### config.mk
export PLATFORM = ihp-sg13g2
export DESIGN_NAME = l15_tag_store_mw
export DESIGN_NICKNAME = d
export VERILOG_FILES = /design/src/rtl/l15_tag_pkg.sv /design/src/rtl/l15_tag_store_mw_bank.sv /design/src/rtl/l15_tag_store_mw.sv
export SDC_FILE = /design/constraint.sdc
export NUM_CORES = 1
export LEC_CHECK = 0
export BUFFER_PORTS_ARGS = -buffer_cell sg13g2_buf_2
export CORE_MARGIN = 24
export CORE_UTILIZATION = 45
export CTS_CLUSTER_DIAMETER = 120
export DETAILED_ROUTE_END_ITERATION = 12
export PLACE_DENSITY = 0.62
export SLEW_MARGIN = 15
export SYNTH_ARGS = -nofsm -noshare
export SYNTH_HDL_FRONTEND = slang
export SYNTH_SLANG_ARGS = --single-unit
### constraint.sdc
create_clock -name clk -period 3.77 [get_ports clk]
set_input_delay 1.131 -clock clk [delete_from_list [all_inputs] [get_ports clk]]
set_output_delay 1.131 -clock clk [all_outputs]
set_load 0.03 [all_outputs]
### src/rtl/l15_tag_pkg.sv
// ----------------------------------------------------------------------------
// l15_tag_pkg
//   Shared types and helpers for the L1.5 instruction-cache multi-way tag
//   store: FSM state encoding, default geometry and a ones-counter used to
//   flag multi-way hits.
// ----------------------------------------------------------------------------
package l15_tag_pkg;

    typedef enum logic {
        ST_SWEEP = 1'b0,
        ST_IDLE  = 1'b1
    } state_t;

    localparam int unsigned DEF_NB_WAYS    = 4;
    localparam int unsigned DEF_TAG_WIDTH  = 8;
    localparam int unsigned DEF_ADDR_WIDTH = 5;

    // Population count over a hit vector (supports up to 32 ways).
    function automatic int unsigned count_ones(input logic [31:0] v);
        int unsigned n;
        n = 0;
        for (int unsigned i = 0; i < 32; i++) begin
            n += int'(v[i]);
        end
        return n;
    endfunction

endpackage

### src/rtl/l15_tag_store_mw_bank.sv
// ----------------------------------------------------------------------------
// l15_tag_bank
//   Storage for one tag-store way: 2**AW entries of DW bits, single port,
//   synchronous write, 1-cycle synchronous read. The read register only
//   updates on a read enable so the last read value is held. No reset.
//
//   clk      in   clock
//   i_we     in   write enable
//   i_re     in   read enable
//   i_addr   in   entry index
//   i_wdata  in   write data
//   o_rdata  out  registered read data
// ----------------------------------------------------------------------------
module l15_tag_bank #(
    parameter int unsigned AW = 5,
    parameter int unsigned DW = 9
) (
    input  logic          clk,
    input  logic          i_we,
    input  logic          i_re,
    input  logic [AW-1:0] i_addr,
    input  logic [DW-1:0] i_wdata,
    output logic [DW-1:0] o_rdata
);

    logic [DW-1:0] r_mem [2**AW];

    always_ff @(posedge clk) begin
        if (i_we) begin
            r_mem[i_addr] <= i_wdata;
        end
        if (i_re) begin
            o_rdata <= r_mem[i_addr];
        end
    end

endmodule

### src/rtl/l15_tag_store_mw.sv
// ----------------------------------------------------------------------------
// l15_tag_store_mw
//   Multi-way tag store for the L1.5 instruction cache. NB_WAYS banks of
//   2**ADDR_WIDTH x {valid, tag}. An invalidate sweep clears every set after
//   reset and on flush_req_i; accesses are accepted only when idle. Reads
//   return the stored tags one cycle later together with a tag compare
//   against the captured cmp_tag_i.
//
//   clk           in   clock
//   rst           in   asynchronous reset, active-high
//   req_i         in   access request (taken when req_i & ready_o)
//   we_i          in   1 = write, 0 = read/compare
//   way_we_i      in   per-way write enable
//   addr_i        in   set index
//   wdata_i       in   tag to write
//   valid_i       in   valid bit to write
//   cmp_tag_i     in   tag to compare on reads
//   flush_req_i   in   invalidate all entries
//   ready_o       out  store accepts requests
//   flush_busy_o  out  sweep in progress
//   resp_valid_o  out  read response valid
//   rdata_o       out  per-way tags, way 0 in the LSBs
//   rvalid_o      out  per-way valid bits
//   hit_o         out  any valid way matches
//   hit_way_o     out  matching ways
//   multi_hit_o   out  more than one way matches
// ----------------------------------------------------------------------------
module l15_tag_store_mw
    import l15_tag_pkg::*;
#(
    parameter int unsigned NB_WAYS    = DEF_NB_WAYS,
    parameter int unsigned TAG_WIDTH  = DEF_TAG_WIDTH,
    parameter int unsigned ADDR_WIDTH = DEF_ADDR_WIDTH
) (
    input  logic                         clk,
    input  logic                         rst,
    input  logic                         req_i,
    input  logic                         we_i,
    input  logic [NB_WAYS-1:0]           way_we_i,
    input  logic [ADDR_WIDTH-1:0]        addr_i,
    input  logic [TAG_WIDTH-1:0]         wdata_i,
    input  logic                         valid_i,
    input  logic [TAG_WIDTH-1:0]         cmp_tag_i,
    input  logic                         flush_req_i,
    output logic                         ready_o,
    output logic                         flush_busy_o,
    output logic                         resp_valid_o,
    output logic [NB_WAYS*TAG_WIDTH-1:0] rdata_o,
    output logic [NB_WAYS-1:0]           rvalid_o,
    output logic                         hit_o,
    output logic [NB_WAYS-1:0]           hit_way_o,
    output logic                         multi_hit_o
);

    localparam logic [ADDR_WIDTH-1:0] CNT_LAST = '1;

    state_t                  r_state, w_state_nxt;
    logic [ADDR_WIDTH-1:0]   r_cnt, w_cnt_nxt;
    logic                    r_resp_valid;
    logic                    r_rd_seen;
    logic [TAG_WIDTH-1:0]    r_cmp_tag;

    logic                    w_sweep;
    logic                    w_wr;
    logic                    w_rd;
    logic [NB_WAYS-1:0]      w_bank_we;
    logic [ADDR_WIDTH-1:0]   w_bank_addr;
    logic [TAG_WIDTH:0]      w_bank_wdata;
    logic [TAG_WIDTH:0]      w_bank_rdata [NB_WAYS];
    logic [NB_WAYS-1:0]      w_hit_way;

    assign w_sweep = (r_state == ST_SWEEP);
    assign w_wr    = req_i & (r_state == ST_IDLE) & we_i;
    assign w_rd    = req_i & (r_state == ST_IDLE) & ~we_i;

    // ---------------- FSM ----------------
    always_ff @(posedge clk or posedge rst) begin
        if (rst) begin
            r_state <= ST_SWEEP;
            r_cnt   <= '0;
        end else begin
            r_state <= w_state_nxt;
            r_cnt   <= w_cnt_nxt;
        end
    end

    always_comb begin
        w_state_nxt = r_state;
        w_cnt_nxt   = r_cnt;
        case (r_state)
            ST_SWEEP: begin
                // flush_req_i is ignored here: the sweep already clears all.
                w_cnt_nxt = r_cnt + 1'b1;
                if (r_cnt == CNT_LAST) begin
                    w_state_nxt = ST_IDLE;
                    w_cnt_nxt   = '0;
                end
            end
            ST_IDLE: begin
                // An access in the same cycle is still accepted; sweep follows.
                if (flush_req_i) begin
                    w_state_nxt = ST_SWEEP;
                end
            end
            default: begin
                w_state_nxt = ST_SWEEP;
                w_cnt_nxt   = '0;
            end
        endcase
    end

    // ---------------- bank port muxing (sweep vs. access) ----------------
    always_comb begin
        w_bank_addr  = w_sweep ? r_cnt : addr_i;
        w_bank_wdata = w_sweep ? '0 : {valid_i, wdata_i};
        for (int unsigned w = 0; w < NB_WAYS; w++) begin
            w_bank_we[w] = w_sweep | (w_wr & way_we_i[w]);
        end
    end

    for (genvar g = 0; g < NB_WAYS; g++) begin : g_way
        l15_tag_bank #(
            .AW (ADDR_WIDTH),
            .DW (TAG_WIDTH + 1)
        ) u_bank (
            .clk     (clk),
            .i_we    (w_bank_we[g]),
            .i_re    (w_rd),
            .i_addr  (w_bank_addr),
            .i_wdata (w_bank_wdata),
            .o_rdata (w_bank_rdata[g])
        );
    end

    // ---------------- compare pipeline ----------------
    always_ff @(posedge clk or posedge rst) begin
        if (rst) begin
            r_resp_valid <= 1'b0;
            r_rd_seen    <= 1'b0;
            r_cmp_tag    <= '0;
        end else begin
            r_resp_valid <= w_rd;
            if (w_rd) begin
                r_rd_seen <= 1'b1;
                r_cmp_tag <= cmp_tag_i;
            end
        end
    end

    // The banks are not reset; r_rd_seen forces the response outputs to zero
    // until the first read after reset. Bank read registers only move on a
    // read, so the outputs hold between responses.
    always_comb begin
        rdata_o   = '0;
        rvalid_o  = '0;
        w_hit_way = '0;
        for (int unsigned w = 0; w < NB_WAYS; w++) begin
            rdata_o[w*TAG_WIDTH +: TAG_WIDTH] =
                w_bank_rdata[w][TAG_WIDTH-1:0] & {TAG_WIDTH{r_rd_seen}};
            rvalid_o[w]  = w_bank_rdata[w][TAG_WIDTH] & r_rd_seen;
            w_hit_way[w] = rvalid_o[w] &
                (rdata_o[w*TAG_WIDTH +: TAG_WIDTH] == r_cmp_tag);
        end
    end

    assign ready_o      = (r_state == ST_IDLE);
    assign flush_busy_o = (r_state == ST_SWEEP);
    assign resp_valid_o = r_resp_valid;
    assign hit_way_o    = w_hit_way;
    assign hit_o        = |w_hit_way;
    assign multi_hit_o  = (count_ones(32'(w_hit_way)) > 1);

endmodule

==> results of run 1 <==
-- state kept, by name (all words and copies together) (netlist names) --
register	cells
g_way.u_bank.o_rdata	36
r_rd_seen	1
r_cnt	5
g_way.u_bank.r_mem	1152
resp_valid_o	1
ready_o	1
r_cmp_tag	8
-- synthesized netlist by cell type (all sizes together) (27+ instances only) --
library cell,n
a221oi,41
mux4,131
buf,545
nand2b,83
a21oi,27
and2,45
dfrbpq,1204
nand3,34
nand2,776
and4,48
inv,74
a22oi,176
nor2,92
mux2,743
o21ai,751
-- kinds of logic after synthesis --
kind of cell              Yosys count
muxes                             874
other                               1
DFF                              1204
AOI/OAI and AO/OA                 996
and+or+nand+nor                  1170
xor gates and xnor gates           26
buffers and inverters             619
-- layer usage --
layer,share of wire,vias to the layer above
Metal5,0.00096,-
Metal1,-,20200
Metal3,0.48,824
Metal4,0.028,25
Metal2,0.49,19200
-- cell type report --
class | instances | area share
clock inverters | 3 | 0.000149
repair buffers | 755 | 0.0490
multi-input cells | 3066 | 0.313
inverters | 74 | 0.00348
flip-flops and latches | 1204 | 0.485
clock buffers | 209 | 0.0780
tie cells | 1188 | 0.0710
-- tightest hold or removal path, delay by kind of cell (launching register included) --
kind | cells | cell delay [ns]
DFF | 1 | 0.17
and+or+nand+nor | 1 | 0.03
AOI/OAI and AO/OA | 1 | 0.04
-- what timing repair did --
action | 4_1_cts | 5_1_grt
setup buffers | 2 | 0
setup endpoints to repair | 1 | 1
pin swaps | 1 | 0
gates resized for setup | 0 | 1
-- worst max path at each step --
stage                                   startpoint                                     end  slack (ns)  depth (start not counted)
final                     r_cmp_tag[2]$_DFFE_PP0P_                             multi_hit_o        0.31                          8
after global routing         r_rd_seen$_DFFE_PP0P_                             multi_hit_o        0.11                          8
after CTS                    r_rd_seen$_DFFE_PP0P_                             multi_hit_o        0.16                          9
after detailed placement                      we_i  g_way[1].u_bank.r_mem[13][8]$_DFFE_PP_        0.29                          9
after global placement                        we_i  g_way[1].u_bank.r_mem[13][7]$_DFFE_PP_        0.34                          9
after floorplan              r_rd_seen$_DFFE_PP0P_                             multi_hit_o        0.96                          8
-- where the power goes --
group          switching, mW  internal, mW
combinational           6.31          5.50
clock                   4.05          8.07
sequential              1.21          21.7
==> flow_summary.toml, run 1 <==
[final_layout]
nets = 6520
fin_area_sq_um = 122000
nFillCells = 12500
utilization = 0.523
final_cell_mix = "1204 x dfrbpq_1, 1188 x tiehi, 773 x nand2_1, 751 x o21ai_1, 742 x mux2_1"
drive_gt1_frac = 0.0617
multiInputGateArea_sq_um = 38000
area_growth_syn_to_layout_pct = 15.1
n_antenna_cell = 0
mostFrequentLayoutCell = "dfrbpq_1"
stdcell_count = 6499
final-seq-area_sq_um = 59000

[yosys]
synth_flop_cell = "dfrbpq_1"
synth-compound-area-share = 0.0908
synth_seq_cells = 1204
yosysTopAreaCell = "dfrbpq_1"
muxShareOfSynthArea = 0.175
synth_seq_area_share = 0.559
synth_comb_area_leader = "multiplexers"
yosys-top-cells-area = "dfrbpq_1 56%, mux2_1 13%, o21ai_1 6.5%, nand2_1 5.3%, mux4_1 4.7%"
synthCells = 4890
synth_warnings = 1
synth_top_area_share = 0.559
avgSynthCellArea_sq_um = 21.6
synthSimpleGateAreaFrac = 0.0910
synth_cell_type_count = 39
yosys.area_share.xor_xnor = 0.00358
netlist_area_sq_um = 106000

[global_routing]
grt_pass1_vias = 41600
metal4_usage = 0.00202
use_metal2 = 0.255
antenna_found_initial = 2
grt_pass1_wl_mm = 354
busiest_layer = "Metal2"
use_metal3 = 0.197
grt_usage = 0.112
grt_max_degree = 17
globalRouteOverflowTotal = 0

[setup_path]
crit_arrival_ns = 2.33
worstPathRequired_ns = 2.64
crit_fanout = 7
crit-reg2reg-launch = "ready_o$_DFF_PP0_"
rr_worst_depth = 12
cp-start-kind = "register"
critPathTopFamily = "compound AO/OA/AOI/OAI gates"
crit_path_max_incr_delay_ns = 0.40
crit_chain = "buf_1, inv_1, nor3_1, o21ai_1, a21oi_1, a221oi_1, nor3_1, buf_2"
cpMostUsedCell = "nor3_1"
worstSetupEndpointType = "primary output"
slowest_stage = "a21oi_1"
path_class = "register to primary output"
crit_buf_inv = 3
reg2reg_slack_ns = 0.88
r2r-end = "g_way[2].u_bank.o_rdata[7]$_DFFE_PP_"

[placement]
place_ws_ns = 0.286
dp_cells = 6285
dp_hpwl_mm = 194
routabilityCongestion = 0.504
io_buffers = 75
placed_area_sq_um = 112000

[hold_path]
min_path_cells = 2
holdCritPathClass = "register to register"
min-delay-start = "g_way[2].u_bank.r_mem[3][2]$_DFFE_PP_"
hold_end = "g_way[2].u_bank.r_mem[3][2]$_DFFE_PP_"

[timing]
fanout_violations = 1
tightestPinTransition_ns = 1.04
hold_viol = 0
max_freq_mhz = 289
setup_tns_ns = 0
holdWs_ns = 0.278
setup_slack_ns = 0.309
finalCritPeriodShare = 0.918
slew_headroom = 0.587
skew_ns = 0.0124
setup_viol = 0
slew_viol_final = 0
period_minus_slack_ns = 3.46
rsz0062_at_grt = "false"

[job]
max-cap-violations = 0

[route]
drt-pass1-iter-count = 5
vias_per_cell = 6.20
drt_iter0_markers = 2323
wl_per_cell_um = 38.6
wl_metal3_mm = 120
vias = 40300
wl_metal2_mm = 124
drt_wl_total_mm = 251
drc = 0
ant_nets = 0
dr_wl_metal4_mm = 6.92

[run_status]
violations = "max-fanout violations"
status = "finished, violations left"

[clock_tree]
cts-root-buf = "buf_16"
clk_pin_slew_ns = 0.03
max-clock-path-buffers = 4
cts_hold_buffers = 0
clock_sink_count = 1204
cts_buffers = 200
cts_tree = "done"
cts_htree_levels = 5
clk-insertion-delay-late_ns = 0.43

[die]
ios = 76
placementRows = 127
fp.dieW_um = 532
core_sq_um = 232000
taps = 0
start_util = 0.454
die_h_um = 532
dieArea_sq_um = 283000

[power]
power.leakage_nw = 7670
p_total_mw = 46.9
peakVddDrop_v = 0.00762
powerDensity_nw_per_um2 = 386
Power figures use the tool's default switching activity.
==> run 2: changes to the inputs <==
--- a/config.mk
+++ b/config.mk
@@ -14,4 +14,5 @@
 export SLEW_MARGIN = 15
 export SYNTH_ARGS = -nofsm -noshare
 export SYNTH_HDL_FRONTEND = slang
+export SYNTH_HIERARCHICAL = 1
 export SYNTH_SLANG_ARGS = --single-unit
==> run 2 against run 1 <==
  * The run still ends with max-fanout violations unresolved
  * First-iteration DRC count is 33% lower
  * Global-route usage fell by 1.8 points
  * Hold slack got worse by 0.013 ns
  * Largest power group unchanged
==> flow_summary.toml, run 2 <==
[global_routing]
grt_usage = 0.0940
metal4_usage = 0.00118
use_metal3 = 0.166
grt_pass1_wl_mm = 303
antenna_found_initial = 0
grt_pass1_vias = 37800
busiest_layer = "Metal2"
use_metal2 = 0.212
grt_max_degree = 17
globalRouteOverflowTotal = 0

[power]
power.leakage_nw = 7630
powerDensity_nw_per_um2 = 332
peakVddDrop_v = 0.00518

[yosys]
synth_top_area_share = 0.560
avgSynthCellArea_sq_um = 25.7
yosysTopAreaCell = "dfrbpq_1"
synth_commonest_cells = "1317 x mux2_1, 1204 x dfrbpq_1, 228 x mux4_1"
synth_cell_type_count = 37
synth_warnings = 7
synth_seq_area_share = 0.560
synthCells = 4090
synth_seq_cells = 1204
yosys-top-cells-area = "dfrbpq_1 56%, mux2_1 23%, mux4_1 8.3%, buf_4 1.9%, nor2_1 1.3%"
netlist_area_sq_um = 105000
synth_flop_cell = "dfrbpq_1"
yosysMostFrequentCell = "mux2_1"

[setup_path]
worstSetupEndpointType = "primary output"
slowest_stage = "nand4_1"
crit_buf_inv = 2
crit_arrival_ns = 2.25
crit_path_max_incr_delay_ns = 0.42
crit_chain = "buf_1, and2_1, nand3_1, nand3_1, nand4_1, nand3_1, and4_1, buf_2"
critPathTopFamily = "simple AND/OR/NAND/NOR gates"
path_class = "register to primary output"
worstPathRequired_ns = 2.64
cp-start-kind = "register"
cpMostUsedCell = "nand3_1"
crit_fanout = 8

[route]
drt_wl_total_mm = 208
drc = 0
wl_per_cell_um = 36.6
drt-pass1-iter-count = 6
drt_iter0_markers = 1562
vias_per_cell = 6.04
vias = 34400
ant_nets = 0

[clock_tree]
clock_sink_count = 1204
cts_resized = 0
cts_buffers = 200
cts_htree_levels = 5
cts-root-buf = "buf_16"
clk-insertion-delay-late_ns = 0.42
cts_hold_buffers = 0
max-clock-path-buffers = 4
cts_setup_buffers = 0
cts_tree = "done"
clk_pin_slew_ns = 0.02

[final_layout]
reg_top3 = "g_way.u_bank/r_mem (1152), g_way.u_bank/o_rdata (36), r_cmp_tag (8)"
n_antenna_cell = 0
drive_gt1_frac = 0.0810
final_cell_mix = "1317 x mux2_1, 1204 x dfrbpq_1, 1188 x tiehi, 448 x buf_1, 228 x mux4_1"
multiInputGateArea_sq_um = 40600
top_register = "g_way.u_bank/r_mem"
nFillCells = 11800
final-seq-area_sq_um = 59000
area_growth_syn_to_layout_pct = 17.2
mostFrequentLayoutCell = "mux2_1"
nets = 5725
largest_reg_flops = 1152

[timing]
period_minus_slack_ns = 3.38
rsz0062_at_grt = "false"
setup_slack_ns = 0.387
max_freq_mhz = 296
finalCritPeriodShare = 0.897
fanout_violations = 1
tightestPinTransition_ns = 0.771
skew_ns = 0.0130
hold_viol = 0
slew_viol_final = 0
slew_headroom = 0.692
setup_tns_ns = 0
setup_viol = 0

[die]
start_util = 0.454
dieArea_sq_um = 283000
fp.dieW_um = 532
core_sq_um = 232000
die_h_um = 532
ios = 76
taps = 0
placementRows = 127

[hold_path]
holdCritPathClass = "register to register"

[placement]
dp_hpwl_mm = 159
place_ws_ns = 0.144
routabilityCongestion = 0.504
io_buffers = 75

[run_status]
violations = "max-fanout violations"
status = "finished, violations left"

[job]
max-cap-violations = 0
## run 2: changes by cell type after synthesis, moves of 40 or more
cell / previous run / this run
a22oi_1: 176 / 57
buf_4: 211 / 136
mux4_1: 131 / 228
nand2_1: 773 / 61
nor2_1: 75 / 193
mux2_1: 742 / 1317
o21ai_1: 751 / 81
buf_1: 133 / 182
a21oi_1: 26 / 86
buf_8: 139 / 55
nand2b_1: 83 / 43
and4_1: 48 / 6
## run 2: final timing paths
check,from,endpoint,slack (ns),depth (start not counted)
worst max-delay path,r_rd_seen$_DFFE_PP0P_,multi_hit_o,0.39,8
worst min-delay path,r_cnt[0]$_DFFE_PP0N_,r_cnt[0]$_DFFE_PP0N_,0.27,1
worst max register to register,ready_o$_DFF_PP0_,g_way[3].u_bank/o_rdata[3]$_DFFE_PP_,0.98,12
worst min register to register,r_cnt[0]$_DFFE_PP0N_,r_cnt[0]$_DFFE_PP0N_,0.27,1
max in group asynchronous,rst,ready_o$_DFF_PP0_,1.96,4
min in group asynchronous,rst,resp_valid_o$_DFF_PP0_,1.15,2
## run 2: cell type report
class,count,area share
Multi-Input combinational cell,2405,0.329
Tie cell,1188,0.0698
Sequential cell,1204,0.478
Timing Repair Buffer,655,0.0446
Inverter,40,0.00195
Clock inverter,1,0.0000882
Clock buffer,209,0.0768
## run 2: metrics by stage
step / util / hold WS (ns) / power (mW) / instances / instance area [sq um]
after floorplan: - / 0.249 / 27.2 / 5274 / 114000
after global routing: 0.532 / 0.281 / 42.2 / 5702 / 123000
after global placement: 0.491 / 0.262 / 29.1 / 5492 / 114000
after CTS: 0.532 / 0.271 / 41.2 / 5702 / 123000
after detailed placement: 0.491 / 0.268 / 29.1 / 5492 / 114000
final: 0.532 / 0.265 / 41.0 / 5702 / 123000
## run 2: logic make-up (layout without fill, tap and decap cells)
logic type	after synthesis	after routing	share of synthesized area
muxes	1545	1545	0.309
DFF	1204	1204	0.560
and+or+nand+nor	573	573	0.0475
buffers and inverters	477	905	0.0538
AOI/OAI and AO/OA	265	265	0.0258
xor gates and xnor gates	22	22	0.00303
other	4	1188	0.000276
## run 2: power by group
group | total [mW] | switching [mW] | internal, mW
sequential | 18.5 | 0.315 | 18.1
combinational | 10.5 | 4.81 | 5.71
clock | 12.0 | 3.96 | 8.06
## run 2: metal layers
metal	routed length, um	part of all wire
Metal4	4160	0.020
Metal5	112	0.00054
Metal3	101000	0.48
Metal2	103000	0.50
==> run 3: changes to the inputs <==
--- a/config.mk
+++ b/config.mk
@@ -5,12 +5,14 @@
 export SDC_FILE = /design/constraint.sdc
 export NUM_CORES = 1
 export LEC_CHECK = 0
+export ABC_AREA = 1
 export BUFFER_PORTS_ARGS = -buffer_cell sg13g2_buf_2
 export CORE_MARGIN = 24
 export CORE_UTILIZATION = 45
 export CTS_CLUSTER_DIAMETER = 120
 export DETAILED_ROUTE_END_ITERATION = 12
-export PLACE_DENSITY = 0.62
+export GPL_ROUTABILITY_DRIVEN = 0
+export PLACE_DENSITY = 0.61
 export SLEW_MARGIN = 15
 export SYNTH_ARGS = -nofsm -noshare
 export SYNTH_HDL_FRONTEND = slang
==> run 3 against run 2 <==
  * The flow still finishes with violations (max-fanout violations)
  * Global-route usage is 1.1 points higher
  * Clock skew about the same
  * Sequential share of layout area decreased by 1.1 points
  * Critical path depth rose by 3
  * Utilization decreased by 0.51 points
  * Combinational power increased by 7%
  * Clock-buffer cell count is the same
  * Area after synthesis rose by 3.6%
  * Sequential power up 30%
  * Via count is 44% higher
  * Synthesized cell count increased by 73%
==> flow_summary.toml, run 3 <==
[die]
dieArea_sq_um = 292000
placementRows = 129
ios = 76
taps = 0
die_h_um = 540
core_sq_um = 240000
start_util = 0.455
fp.dieW_um = 540

[route]
wl_metal2_mm = 124
dr_wl_metal4_mm = 6.15
drt_wl_total_mm = 244
drt-pass1-iter-count = 5
vias_per_cell = 5.67
ant_nets = 0
drt_iter0_markers = 2628
wl_metal3_mm = 114
drc = 0
wl_per_cell_um = 27.9
vias = 49500

[final_layout]
nets = 8751
multiInputGateArea_sq_um = 42000
top_register = "g_way.u_bank/r_mem"
nFillCells = 13900
final_cell_mix = "2247 x nand2_1, 1204 x dfrbpq_1, 1188 x tiehi, 1160 x o21ai_1, 661 x buf_1"
mostFrequentLayoutCell = "nand2_1"
n_antenna_cell = 0
area_growth_syn_to_layout_pct = 15.9
largest_reg_flops = 1152
utilization = 0.527
stdcell_count = 8729
final-seq-area_sq_um = 59000
drive_gt1_frac = 0.0607
reg_top3 = "g_way.u_bank/r_mem (1152), g_way.u_bank/o_rdata (36), r_cmp_tag (8)"

[setup_path]
crit_fanout = 8
worstPathRequired_ns = 2.64
r2r-end = "g_way[0].u_bank/o_rdata[1]$_DFFE_PP_"
crit-reg2reg-launch = "ready_o$_DFF_PP0_"
worstSetupEndpointType = "primary output"
critPathLaunch = "r_rd_seen$_DFFE_PP0P_"
crit_arrival_ns = 2.22
path_class = "register to primary output"
setup.worst_path.end = "hit_o"
rr_worst_depth = 17
reg2reg_slack_ns = 1.00
cp-start-kind = "register"

[clock_tree]
clk_pin_slew_ns = 0.02
clock_sink_count = 1204
cts_buffers = 200
max-clock-path-buffers = 4
cts-root-buf = "buf_16"
clk-insertion-delay-late_ns = 0.44
cts_htree_levels = 5
cts_resized = 0
cts_setup_buffers = 0
cts_hold_buffers = 0
cts_tree = "done"

[global_routing]
globalRouteOverflowTotal = 0
grt_max_degree = 17
grt_pass1_vias = 49400
grt_usage = 0.105
antenna_found_initial = 0
grt_pass1_wl_mm = 361

[power]
peakVddDrop_v = 0.0117
powerDensity_nw_per_um2 = 376
power.leakage_nw = 7640
p_total_mw = 47.5

[yosys]
synth_seq_area_share = 0.540
avgSynthCellArea_sq_um = 15.4
synth_top_area_share = 0.540
synth_seq_cells = 1204
netlist_area_sq_um = 109000
synth_flop_cell = "dfrbpq_1"
synth_cell_type_count = 26
synth_commonest_cells = "2247 x nand2_1, 1204 x dfrbpq_1, 1160 x o21ai_1"
synthCells = 7080
yosysMostFrequentCell = "nand2_1"
synth_warnings = 7
yosysTopAreaCell = "dfrbpq_1"
yosys-top-cells-area = "dfrbpq_1 54%, nand2_1 15%, o21ai_1 9.6%, nor2_1 4.4%, nor2b_1 3.3%"

[timing]
hold_viol = 0
max_freq_mhz = 298
fanout_violations = 1
finalCritPeriodShare = 0.890
tightestPinTransition_ns = 0.981
setup_viol = 0
rsz0062_at_grt = "false"
slew_viol_final = 0
slew_headroom = 0.609
setup_tns_ns = 0
skew_ns = 0.0127
period_minus_slack_ns = 3.35

[placement]
dp_cells = 8518
dp_hpwl_mm = 187
io_buffers = 75

[run_status]
status = "finished, violations left"
violations = "max-fanout violations"

[job]
max-cap-violations = 0

[hold_path]
holdCritPathClass = "register to register"
[run 3: cell types whose count changed after synthesis, moves of 318 or more]
| cell | before | now |
|---|---|---|
| nor2b_1 | 33 | 397 |
| o21ai_1 | 81 | 1160 |
| mux2_1 | 1317 | 2 |
| nor2_1 | 193 | 655 |
| nand2_1 | 61 | 2247 |
| nand3_1 | 55 | 373 |
[run 3: area by class of cell]
cell class / count / share of cell area
Multi-Input combinational cell: 5137 / 0.332
Timing Repair Buffer: 819 / 0.0503
Sequential cell: 1204 / 0.467
Clock inverter: 2 / 0.000115
Inverter: 170 / 0.00798
Tie cell: 1188 / 0.0682
Clock buffer: 209 / 0.0750
[run 3: layer usage]
metal | part of all wire | GRT usage
Metal5 | 0.00077 | 0
Metal4 | 0.025 | 0.000713
Metal3 | 0.47 | 0.180
Metal2 | 0.51 | 0.244
[run 3: metrics by stage]
stage / setup slack (ns) / area (sq um) / hold slack, ns
global route: 0.155 / 126000 / 0.287
global placement: 0.362 / 117000 / 0.270
CTS: 0.291 / 126000 / 0.283
floorplan: 1.35 / 118000 / 0.260
finish: 0.415 / 126000 / 0.283
detailed placement: 0.375 / 117000 / 0.274
[run 3: critical path, stage by stage, from the launching register on]
cell and delay, ns:
dfrbpq_1 0.36, buf_1 0.29, buf_1 0.20, nand2_1 0.27
nor2_1 0.11, nor2_1 0.06, nand2_1 0.04, nor2_1 0.04
nand2_2 0.10, nand2_1 0.09, or2_1 0.12, buf_2 0.11
[run 3: worst min path at each step]
stage | start | end | slack (ns) | cells past startpoint
final | g_way[0].u_bank/r_mem[9][1]$_DFFE_PP_ | g_way[0].u_bank/r_mem[9][1]$_DFFE_PP_ | 0.28 | 2
after global routing | r_cnt[2]$_DFFE_PP0N_ | r_cnt[2]$_DFFE_PP0N_ | 0.29 | 1
after CTS | r_cnt[2]$_DFFE_PP0N_ | r_cnt[2]$_DFFE_PP0N_ | 0.28 | 1
after detailed placement | r_cnt[2]$_DFFE_PP0N_ | r_cnt[2]$_DFFE_PP0N_ | 0.27 | 1
after global placement | r_cnt[2]$_DFFE_PP0N_ | r_cnt[2]$_DFFE_PP0N_ | 0.27 | 1
after floorplan | r_cnt[2]$_DFFE_PP0N_ | r_cnt[2]$_DFFE_PP0N_ | 0.26 | 1
[run 3: cells by family after synthesis]
family,Yosys count,share of synthesized area
compound gates,1278,0.107
xor+xnor,23,0.00306
flops,1204,0.540
simple gates,3834,0.274
other cells,4,0.000266
mux,2,0.000333
buf+inv,735,0.0748
[run 3: power by group]
group | switching, mW | internal (mW)
clock network | 4.07 | 8.07
logic | 7.93 | 3.31
registers | 1.38 | 22.7
total | 13.4 | 34.1
